**src/rtl/decode_execute_reg.sv**
```systemverilog
// Decode/execute pipeline register with load-use hazard detection,
// flush/stall priority and a saturating bubble counter.
module decode_execute_reg #(
  parameter int unsigned DATA_W = 32
) (
  input  logic              clk,
  input  logic              rst_n,
  input  logic              id_valid_i,
  input  logic [1:0]        id_branch_i,
  input  logic [1:0]        id_alusrc_i,
  input  logic [1:0]        id_aluop_i,
  input  logic              id_resultsrc_i,
  input  logic              id_regsrc_i,
  input  logic              id_regwrite_i,
  input  logic              id_memwrite_i,
  input  logic [DATA_W-1:0] id_rd1_i,
  input  logic [DATA_W-1:0] id_rd2_i,
  input  logic [DATA_W-1:0] id_imm_i,
  input  logic [DATA_W-1:0] id_pc_i,
  input  logic [4:0]        id_rs1_i,
  input  logic [4:0]        id_rs2_i,
  input  logic [4:0]        id_rd_i,
  input  logic [2:0]        id_funct3_i,
  input  logic              flush_i,
  input  logic              stall_i,
  output logic              ex_valid_o,
  output logic [1:0]        ex_branch_o,
  output logic [1:0]        ex_alusrc_o,
  output logic [1:0]        ex_aluop_o,
  output logic              ex_resultsrc_o,
  output logic              ex_regsrc_o,
  output logic              ex_regwrite_o,
  output logic              ex_memwrite_o,
  output logic [DATA_W-1:0] ex_rd1_o,
  output logic [DATA_W-1:0] ex_rd2_o,
  output logic [DATA_W-1:0] ex_imm_o,
  output logic [DATA_W-1:0] ex_pc_o,
  output logic [4:0]        ex_rs1_o,
  output logic [4:0]        ex_rs2_o,
  output logic [4:0]        ex_rd_o,
  output logic [2:0]        ex_funct3_o,
  output logic              stall_o,
  output logic [15:0]       bubble_cnt_o
);

  localparam int unsigned CNT_W = 16;
  localparam int unsigned REG_W = 5;
  localparam int unsigned F3_W  = 3;
  localparam logic [CNT_W-1:0] CNT_MAX = '1;

  typedef struct packed {
    logic [1:0] branch;
    logic [1:0] alusrc;
    logic [1:0] aluop;
    logic       resultsrc;
    logic       regsrc;
    logic       regwrite;
    logic       memwrite;
  } ctrl_t;

  typedef struct packed {
    logic [DATA_W-1:0] rd1;
    logic [DATA_W-1:0] rd2;
    logic [DATA_W-1:0] imm;
    logic [DATA_W-1:0] pc;
    logic [REG_W-1:0]  rs1;
    logic [REG_W-1:0]  rs2;
    logic [REG_W-1:0]  rd;
    logic [F3_W-1:0]   funct3;
  } data_t;

  logic             valid_q, valid_d;
  ctrl_t            ctrl_q, ctrl_d;
  data_t            data_q, data_d;
  logic [CNT_W-1:0] bubble_cnt_q, bubble_cnt_d;
  logic             hazard_c;
  ctrl_t            id_ctrl;
  data_t            id_data;

  assign id_ctrl = '{branch: id_branch_i, alusrc: id_alusrc_i, aluop: id_aluop_i,
                     resultsrc: id_resultsrc_i, regsrc: id_regsrc_i,
                     regwrite: id_regwrite_i, memwrite: id_memwrite_i};
  assign id_data = '{rd1: id_rd1_i, rd2: id_rd2_i, imm: id_imm_i, pc: id_pc_i,
                     rs1: id_rs1_i, rs2: id_rs2_i, rd: id_rd_i, funct3: id_funct3_i};

  // Load in EX whose destination is read by the instruction in decode
  assign hazard_c = valid_q && ctrl_q.resultsrc && ctrl_q.regwrite &&
                    (data_q.rd != '0) && id_valid_i &&
                    ((data_q.rd == id_rs1_i) || (data_q.rd == id_rs2_i));

  assign stall_o = hazard_c | stall_i;

  // Next-state selection: flush > stall > bubble > advance
  always_comb begin
    valid_d      = valid_q;
    ctrl_d       = ctrl_q;
    data_d       = data_q;
    bubble_cnt_d = bubble_cnt_q;
    if (flush_i) begin
      valid_d = 1'b0;
      ctrl_d  = '0;
    end else if (stall_i) begin
      valid_d = valid_q;
    end else if (hazard_c) begin
      valid_d = 1'b0;
      ctrl_d  = '0;
      if (bubble_cnt_q != CNT_MAX) begin
        bubble_cnt_d = bubble_cnt_q + CNT_W'(1);
      end
    end else begin
      valid_d = id_valid_i;
      ctrl_d  = id_valid_i ? id_ctrl : '0;
      data_d  = id_data;
    end
  end

  // Pipeline state, cleared asynchronously
  always_ff @(posedge clk or negedge rst_n) begin
    if (!rst_n) begin
      valid_q      <= 1'b0;
      ctrl_q       <= '0;
      data_q       <= '0;
      bubble_cnt_q <= '0;
    end else begin
      valid_q      <= valid_d;
      ctrl_q       <= ctrl_d;
      data_q       <= data_d;
      bubble_cnt_q <= bubble_cnt_d;
    end
  end

  assign ex_valid_o     = valid_q;
  assign ex_branch_o    = ctrl_q.branch;
  assign ex_alusrc_o    = ctrl_q.alusrc;
  assign ex_aluop_o     = ctrl_q.aluop;
  assign ex_resultsrc_o = ctrl_q.resultsrc;
  assign ex_regsrc_o    = ctrl_q.regsrc;
  assign ex_regwrite_o  = ctrl_q.regwrite;
  assign ex_memwrite_o  = ctrl_q.memwrite;
  assign ex_rd1_o       = data_q.rd1;
  assign ex_rd2_o       = data_q.rd2;
  assign ex_imm_o       = data_q.imm;
  assign ex_pc_o        = data_q.pc;
  assign ex_rs1_o       = data_q.rs1;
  assign ex_rs2_o       = data_q.rs2;
  assign ex_rd_o        = data_q.rd;
  assign ex_funct3_o    = data_q.funct3;
  assign bubble_cnt_o   = bubble_cnt_q;

endmodule

```
**config.mk**
```make
export PLATFORM = asap7
export DESIGN_NAME = decode_execute_reg
export DESIGN_NICKNAME = d
export VERILOG_FILES = /design/src/rtl/decode_execute_reg.sv
export SDC_FILE = /design/constraint.sdc
export NUM_CORES = 1
export LEC_CHECK = 0
export BUFFER_PORTS_ARGS = -buffer_cell BUFx4_ASAP7_75t_R
export CAP_MARGIN = 20
export CELL_PAD_IN_SITES_DETAIL_PLACEMENT = 0
export CELL_PAD_IN_SITES_GLOBAL_PLACEMENT = 2
export CORE_ASPECT_RATIO = 0.5
export CORE_UTILIZATION = 35
export CORNER = WC
export DETAILED_ROUTE_END_ITERATION = 8
export PLACE_DENSITY_LB_ADDON = 0.1
export SKIP_CTS_REPAIR_TIMING = 1
export SYNTH_ARGS = -nofsm -noshare
export SYNTH_HDL_FRONTEND = slang
export SYNTH_SLANG_ARGS = --single-unit
```
**constraint.sdc**
```tcl
# times in ps, capacitances in fF
create_clock -name clk -period 1280 [get_ports clk]
set_clock_uncertainty 10 [all_clocks]
set_input_delay 128 -clock clk [delete_from_list [all_inputs] [get_ports clk]]
set_output_delay 128 -clock clk [all_outputs]
set_load 2 [all_outputs]
```
==> run metrics, run 1 <==
# DRC=0; Max Clk Rate=1.254 GHz; footprint of the multi-input gates=40.34 sq um; CP Capture Type=output port; max cap viols=0; synth warn=1; Iteration-0 DRC Markers=157; Routed Wire Length=3177 microns; Area Growth Syn to Fin=40.58%; flop2flop setup slack=541 ps; Core Region=330.3 sq um; Power Total=0.0003632 W; Worst-Margin Slew=270.5 ps; Setup CP Type=flip-flop to output port; grt ovf=0; die outline height=15.03 microns; CP arrival=660 ps; Sum Neg Setup Slack=0 ps; Placed Instance Area=159.7 sq um; chip width=28.06 microns; Synth cell types=25; status=finished clean; worst reg2reg path depth=6; largest family of logic cells by synthesized area=simple AND/OR/NAND/NOR gates; adder-cell area share of the yosys netlist=0; Routed Antenna Nets=0; Final Hold Fails=0; Final Instance Area=167.0 sq um; worst rel slew slack=0.1547; RSZ-0062 raised after global routing=false; IO buf count=334; Avg Cell Area, Syn=0.1474 sq um; Die ar.=421.7 sq um; post-synth top area share=0.5519; Synth async-reset ratio=1.000; share of layout cells above drive strength 1=0.4361; I/O Pins=335; Sink Count=173; clock period minus worst slack=797.7 ps; Seq/Total Area, Yosys=0.5519; TritonRoute pass-1 iters=3; Site Rows=47; Antenna Cells=0; Final Cycle Share=0.6232; compound-cell area share of the yosys netlist=0.1421; Setup crit start kind=flip-flop; top cells by area, synth=DFFASRHQNx1 (55%), OA21x2 (13%), OR3x1 (11%); final net count=1,446; clock slew at the register clock pins of the worst setup and hold paths=21 ps; TritonCTS buffer count=17; Initial Util=0.3598; hpwl dp=2291 microns; htree depth=4; XOR/XNOR share of the synthesized area=0.04454; synthesized area=118.8 sq um; Seq. cell area=65.58 sq um; total track usage=0.09206; CTS tree=done; RR Startpoint=ex_rd_o[1]; Yosys top cell by area=DFFASRHQNx1; Clock Tree Root=BUFx8; max-slew violations=0; vias per cell=6.536; cells after synthesis=806; Vias=9,255; gpl congestion=0.5646; setup violators final=0; Simple-Gate Fraction of Synth Area=0.1529; end of the worst register-to-register path=ex_imm_o[0]; clk buf depth=2; pwr dens=2174 nW/um^2; WL per Instance=2.244 microns; Top FF cell, synth=DFFASRHQNx1; worst min path class=input pin to asynchronous set/reset pin; Worst EP required=1142 ps; vias in the first global route=8,924; global-route wire length before repair=4856 microns; Peak VDD IR=971.5 uV; Yosys reg bits=173; critical path peak fanout=34; utilization after layout=0.5057; worst hold slack=0.9105 ps; Worst-Skew Late Latency=118 ps; largest net degree at the start of global routing=118; # fillers=1,835; leak pwr=1781 nW
## synthesized netlist by cell type (2+ instances only)
cell type,number
BUFx2,28
OR3x1,150
XOR2x2,10
BUFx3,13
OR4x1,5
NOR2x1,5
AO21x1,15
OR5x1,5
OA21x2,148
XNOR2x2,23
BUFx6f,13
DFFASRHQNx1,173
AND4x1,15
AOI21x1,2
AND3x1,3
AND2x2,6
INVx1,178
NAND2x1,2
OR2x2,4
AND5x1,3
## layout by cell type (no fill, tap or decap), drive strengths merged, types with 4 or more instances in the layout
| cell | instances |
|---|---|
| AND2 | 6 |
| AND4 | 15 |
| AO21 | 15 |
| BUF | 365 |
| DFFASRHQN | 173 |
| INV | 187 |
| NOR2 | 5 |
| OA21 | 148 |
| OR2 | 4 |
| OR3 | 150 |
| OR4 | 5 |
| OR5 | 5 |
| TIEHI | 173 |
| XNOR2 | 23 |
| XOR2 | 10 |
## stage by stage
| step | worst slack [ps] | cells |
|---|---|---|
| after floorplan | 707.7 | 978 |
| after global routing | 455.9 | 1416 |
| after global placement | 560.5 | 1384 |
| final | 482.3 | 1416 |
| after detailed placement | 555.0 | 1384 |
| after CTS | 472.3 | 1416 |
## worst max-delay path by stage
stage / start / to / cells after the start
after floorplan: ex_rd_o[3] / stall_o / 6
after global placement: id_rs1_i[2] / ex_imm_o[15] / 7
after detailed placement: id_rs1_i[2] / ex_imm_o[0] / 7
after CTS: ex_rd_o[3] / stall_o / 6
after global routing: ex_rd_o[3] / stall_o / 6
final: ex_rd_o[3] / stall_o / 6
## state kept, by name, summed over array words and instances (netlist names), 2 cells and up
name / count
ex_branch_o: 2
ex_funct3_o: 3
ex_rd1_o: 32
ex_aluop_o: 2
ex_imm_o: 32
ex_rd_o: 5
ex_rs1_o: 5
ex_rs2_o: 5
ex_alusrc_o: 2
ex_pc_o: 32
bubble_cnt_o: 16
ex_rd2_o: 32
## final cells by class
| type | count | share of cell area |
|---|---|---|
| Clock buffer | 23 | 0.03875 |
| Clock inverter | 9 | 0.005237 |
| Inverter | 178 | 0.04661 |
| Multi-Input combinational cell | 400 | 0.2415 |
| Sequential cell | 173 | 0.3926 |
| Tap cell | 118 | 0.02060 |
| Tie cell | 173 | 0.04530 |
| Timing Repair Buffer | 342 | 0.2094 |
## power breakdown
group | switching, W | leakage (nW) | total, W | internal [W]
clock network | 0.0000546 | 155 | 0.000142 | 0.0000873
registers | 0.00000492 | 447 | 0.000129 | 0.000124
logic | 0.0000392 | 1180 | 0.0000920 | 0.0000516
total | 0.0000987 | 1780 | 0.000363 | 0.000263
## metal layers
metal	share of wire	wire length, microns	GRT usage
M2	0.35	1109	0.1857
M3	0.48	1536	0.1837
M4	0.082	260	0.03502
M5	0.085	270	0.04900
M6	0	0	0
M7	0	0	0
## cell families (layout without fill, tap and decap cells)
| group | after synthesis | in the layout |
|---|---|---|
| other | 1 | 173 |
| XOR/XNOR | 33 | 33 |
| AO/OA/AOI/OAI | 167 | 167 |
| flip-flops | 173 | 173 |
| AND/OR/NAND/NOR | 200 | 200 |
| buffers and inverters | 232 | 552 |
## critical path: stages, from the launching register on
cell and delay, ps:
DFFASRHQNx1 128, AND5x1 62, OR5x1 98, AOI21x1 37, BUFx2 107, OR2x2 66
BUFx4 37
Note: power is estimated with default switching activity, not from simulation.
==> inputs of run 2 (changes only) <==
Settings changed: CORE_UTILIZATION 35 to 29.
Clock period 1280 ps to 680 ps, I/O delays scaled along.
==> run metrics, run 2 (same netlist as run 1, synthesis figures left out) <==
Final Hold Fails=0 (unchanged); Clock Tree Root=BUFx8; # DRC=0 (unchanged); Worst-Skew Late Latency=115 ps (-2 ps); clk buf depth=2 (unchanged); Setup CP Type=flip-flop to output port; htree depth=4 (unchanged); clock slew at the register clock pins of the worst setup and hold paths=20 ps (about the same); total track usage=0.07980 (-0.01226); Max Clk Rate=1.596 GHz; Final Cycle Share=0.9213; Power Total=0.0006725 W (+85%); max-slew violations=0 (unchanged); # fillers=2,150 (+17%); chip width=30.63 microns (+9.2%); Clock power frac=0.382 (-0.009); worst slack, placed=84.24 ps (-470.7 ps); share of layout cells above drive strength 1=0.4412 (+0.005166); CP arrival=548 ps (-111 ps); Core Region=401.1 sq um (+21%); worst setup margin=53.52 ps (-428.7 ps); global-route wire length before repair=4915 microns (+1.2%); I/O Pins=335 (unchanged); largest net degree at the start of global routing=78 (-34%); Seq. cell area=65.58 sq um (unchanged); TritonRoute pass-1 iters=4 (+1); WL per Instance=2.294 microns (+2.3%); Worst EP required=602 ps (-540 ps); critical path peak fanout=6 (-82%); most frequent cells in the layout=BUFx4 (333), INVx1 (178), DFFASRHQNx1 (173), TIEHIx1 (173), OR3x1 (150); Comb pwr share=0.257 (+0.004); vias per cell=6.405 (-2.0%); M4 wire len=210 microns (-19%); commonest non-fill, non-tap cell in the layout=BUFx4; hpwl dp=2383 microns (+4.0%); die outline height=16.31 microns (+8.5%); Antenna Cells=0 (unchanged); Net Sw Power=0.0001872 W (+90%); worst rel slew slack=0.2394 (+0.08479); vias in the first global route=8,882 (-0.47%); Site Rows=52 (+11%); leak pwr=1796 nW (+0.86%); footprint of the multi-input gates=40.34 sq um (unchanged); M3 routed wirelength=1597 microns (+4.0%); Routed Antenna Nets=0 (unchanged); Peak VDD IR=1981 uV (+100%); RSZ-0062 raised after global routing=false; Setup crit start kind=flip-flop; sequential power share=0.361 (+0.005); max cap viols=0 (unchanged); fin cells=1,441 (+1.8%); CP Capture Type=output port; setup violators final=0 (unchanged); Sw Ratio=0.2783 (+0.006458); CTS tree=done; Die ar.=499.6 sq um (+18%); clock period minus worst slack=626.5 ps; pwr dens=3999 nW/um^2 (+84%); final net count=1,459 (+0.90%); M2 WL=1134 microns (+2.3%); status=finished clean; Iteration-0 DRC Markers=132 (-16%); Vias=9,230 (-0.27%); Sink Count=173 (unchanged); Inst Count DP=1,401 (+1.2%); Initial Util=0.2963 (-0.06348); gpl congestion=0.5429 (-3.8%); Sum Neg Setup Slack=0 ps (unchanged); worst min path class=input pin to flip-flop; grt ovf=0 (unchanged); Internal=0.0004836 W (+84%); IO buf count=334 (unchanged); Routed Wire Length=3306 microns (+4.1%); Worst-Margin Slew=243.4 ps (-27.13 ps); TritonCTS buffer count=17 (unchanged); Area Growth Syn to Fin=41.53%
-- run 2: changes by cell type in the layout (fill, tap and decap cells not counted), sizes merged --
cell  delta
BUF     +11
INV      +1
-- run 2: critical path, stage by stage (launching register included) --
cell,delay [ps]
DFFASRHQNx1,127
AND5x1,61
OR5x1,96
AOI21x1,63
OR2x2,48
BUFx4,37
-- run 2: final timing paths --
check                      cells past startpoint  slack (ps)             end            from
max                                            5          54         stall_o      ex_rd_o[2]
min                                            3           6  ex_branch_o[1]  id_branch_i[1]
max reg2reg                                    6          68    ex_imm_o[30]      ex_rd_o[2]
min reg2reg                                    2          92   ex_aluop_o[0]   ex_aluop_o[0]
max in group asynchronous                      4         471    ex_rd2_o[18]           rst_n
min in group asynchronous                      3           7     ex_rs2_o[2]           rst_n
-- run 2: per-layer routing --
metal,vias to the layer above,share of wire,global-route usage
M5,0,0.11,0.05034
M4,303,0.064,0.02950
M7,-,0,0
M6,0,0,0
M3,493,0.48,0.1616
M1,3395,-,-
M2,5039,0.34,0.1521
-- run 2: area by class of cell --
class                   count  area share
clock buffers              21     0.03546
clock inverters            10    0.005895
inverters                 178     0.04629
multi-input cells         400      0.2399
flip-flops and latches    173      0.3899
well taps                 131     0.02271
tie cells                 173     0.04499
repair buffers            355      0.2148
-- run 2: power by group through the flow --
stage / sequential [W] / combinational [W] / clock [W]
3_3_place_gp: 0.000246 / 0.000174 / 0
2_1_floorplan: 0.000245 / 0.0000928 / 0
3_5_place_dp: 0.000247 / 0.000174 / 0
4_1_cts: 0.000243 / 0.000175 / 0.000262
5_1_grt: 0.000244 / 0.000182 / 0.000271
6_report: 0.000243 / 0.000173 / 0.000257
-- run 2: metrics by stage --
step | hold WS (ps) | utilization | area, sq um
6_report | 6.168 | 0.4193 | 168.2
3_3_place_gp | 92.52 | 0.4004 | 160.6
4_1_cts | -36.31 | 0.4177 | 167.5
5_1_grt | 0.2102 | 0.4193 | 168.2
2_1_floorplan | 29.75 | - | 126.4
3_5_place_dp | 92.98 | 0.4004 | 160.6
==> inputs of run 3 (changes only) <==
Settings changed: PLACE_DENSITY set to 0.8, PLACE_DENSITY_LB_ADDON 0.1 to unset.
==> run metrics, run 3 (same netlist as run 1, synthesis figures left out) <==
highest cell delay on the worst timing path=126 ps (about the same); Core Region=401.1 sq um (unchanged); fin cells=1,449 (+0.56%); Iteration-0 DRC Markers=225 (+70%); Antenna Cells=0 (unchanged); Die ar.=499.6 sq um (unchanged); setup violators final=0 (unchanged); Vias=9,365 (+1.5%); total track usage=0.08410 (+0.004303); WL per Instance=2.418 microns (+5.4%); clock period minus worst slack=616.5 ps (-9.933 ps); CP arrival=539 ps (-10 ps); I/O Pins=335 (unchanged); hpwl dp=2620 microns (+10%); Initial Util=0.2963 (unchanged); utilization after layout=0.4212 (+0.001854); htree depth=4 (unchanged); worst slack, placed=89.09 ps (+4.852 ps); Setup crit start kind=flip-flop; Inst Count DP=1,404 (+0.21%); CP max stage cell=DFFASRHQNx1; chip width=30.63 microns (unchanged); max-slew violations=0 (unchanged); Routed Antenna Nets=0 (unchanged); Sw Ratio=0.2640 (-0.01432); worst rel slew slack=0.3428 (+0.1033); Sum Neg Setup Slack=0 ps (unchanged); pwr dens=4034 nW/um^2 (+0.88%); status=finished clean; max cap viols=0 (unchanged); crit-path cells=AND5x1 > OR5x1 > AOI21x1 > OR2x2 > BUFx4; gpl congestion=0.5694 (+4.9%); # DRC=0 (unchanged); Setup CP Type=flip-flop to output port; critical path peak fanout=7 (+1); Net Sw Power=0.0001799 W (-3.9%); Final Cycle Share=0.9067 (-0.01461); crit path launch=ex_rd_o[3]; IO buf count=334 (unchanged); clock slew at the register clock pins of the worst setup and hold paths=19 ps (about the same); TritonCTS buffer count=17 (unchanged); leak pwr=1812 nW (+0.88%); Internal=0.0004998 W (+3.3%); Final Hold Fails=0 (unchanged); Comb pwr share=0.255 (-0.002); Area Growth Syn to Fin=42.16%; Power Total=0.0006815 W (+1.3%); CP Capture Type=output port; worst min path class=input pin to flip-flop; RSZ-0062 raised after global routing=false; CTS tree=done; Clock power frac=0.388 (+0.006); most frequent cells in the layout=BUFx4 (333), INVx1 (178), DFFASRHQNx1 (173), TIEHIx1 (173), OR3x1 (150); global-route wire length before repair=5141 microns (+4.6%); commonest non-fill, non-tap cell in the layout=BUFx4; clk buf depth=2 (unchanged); Worst EP required=602 ps (about the same); die outline height=16.31 microns (unchanged); vias in the first global route=9,007 (+1.4%); share of layout cells above drive strength 1=0.4446 (+0.003392); Clock Tree Root=BUFx8; Worst-Margin Slew=210.3 ps (-33.07 ps); Sink Count=173 (unchanged); Max Clk Rate=1.622 GHz (+1.6%); largest net degree at the start of global routing=92 (+18%); Routed Wire Length=3504 microns (+6.0%); RR Startpoint=ex_rd_o[3]; Worst path top cell family by delay=simple AND/OR/NAND/NOR gates; final net count=1,466 (+0.48%); TritonRoute pass-1 iters=3 (-1); vias per cell=6.463 (+0.90%); grt ovf=0 (unchanged); Peak VDD IR=2164 uV (+9.3%); Worst-Skew Late Latency=114 ps (about the same); Site Rows=52 (unchanged); sequential power share=0.357 (-0.004); Worst Path Buf+Inv=1 (unchanged); HP Start=id_regsrc_i; worst setup margin=63.45 ps (+9.933 ps)
-- run 3: power groups by stage --
stage | clock (W) | combinational [W] | sequential (W)
after floorplan | 0 | 0.0000928 | 0.000245
after global routing | 0.000275 | 0.000183 | 0.000244
final | 0.000264 | 0.000174 | 0.000243
after CTS | 0.000268 | 0.000175 | 0.000243
after global placement | 0 | 0.000174 | 0.000247
after detailed placement | 0 | 0.000174 | 0.000247
-- run 3: path summary, 6_finish.rpt --
| kind | to | slack (ps) | cells past startpoint |
|---|---|---|---|
| max in group asynchronous | ex_pc_o[21] | 444 | 4 |
| min | ex_regsrc_o | 5 | 3 |
| min reg2reg | ex_aluop_o[1] | 92 | 2 |
| max reg2reg | ex_imm_o[15] | 74 | 7 |
| min in group asynchronous | ex_pc_o[4] | 5 | 3 |
| max | stall_o | 63 | 5 |
-- run 3: cell type report --
| type | count | area [sq um] |
|---|---|---|
| clock inverter | 3 | 0.2187 |
| timing repair buffer | 362 | 36.60 |
| tie | 173 | 7.567 |
| sequential | 173 | 65.58 |
| multi-input combinational | 400 | 40.34 |
| clock buffer | 29 | 7.013 |
| fill | 2090 | 232.1 |
| tap | 131 | 3.820 |
| inverter | 178 | 7.786 |
-- run 3: through the flow --
stage                     cell area, sq um  hold slack (ps)
after floorplan                      126.4            29.75
after global placement               160.7            92.46
after detailed placement             160.7            92.27
after CTS                            168.0           -24.37
after global routing                 168.9           0.4565
final                                168.9            4.640
-- run 3: layer usage --
layer | GRT usage | routed length [microns] | vias up
M1 | - | - | 3410
M2 | 0.1462 | 1069 | 5035
M3 | 0.1730 | 1713 | 564
M4 | 0.02773 | 209 | 356
M5 | 0.06921 | 512 | 0
M6 | 0 | 0 | 0
M7 | 0 | 0 | -
-- run 3: worst reg2reg max path, stage delays in order, from the launching register on --
cell and delay, ps:
DFFASRHQNx1 126, AND5x1 61, OR5x1 96, AOI21x1 57, BUFx2 61, BUFx6f 59
OR3x1 68, OA21x2 31
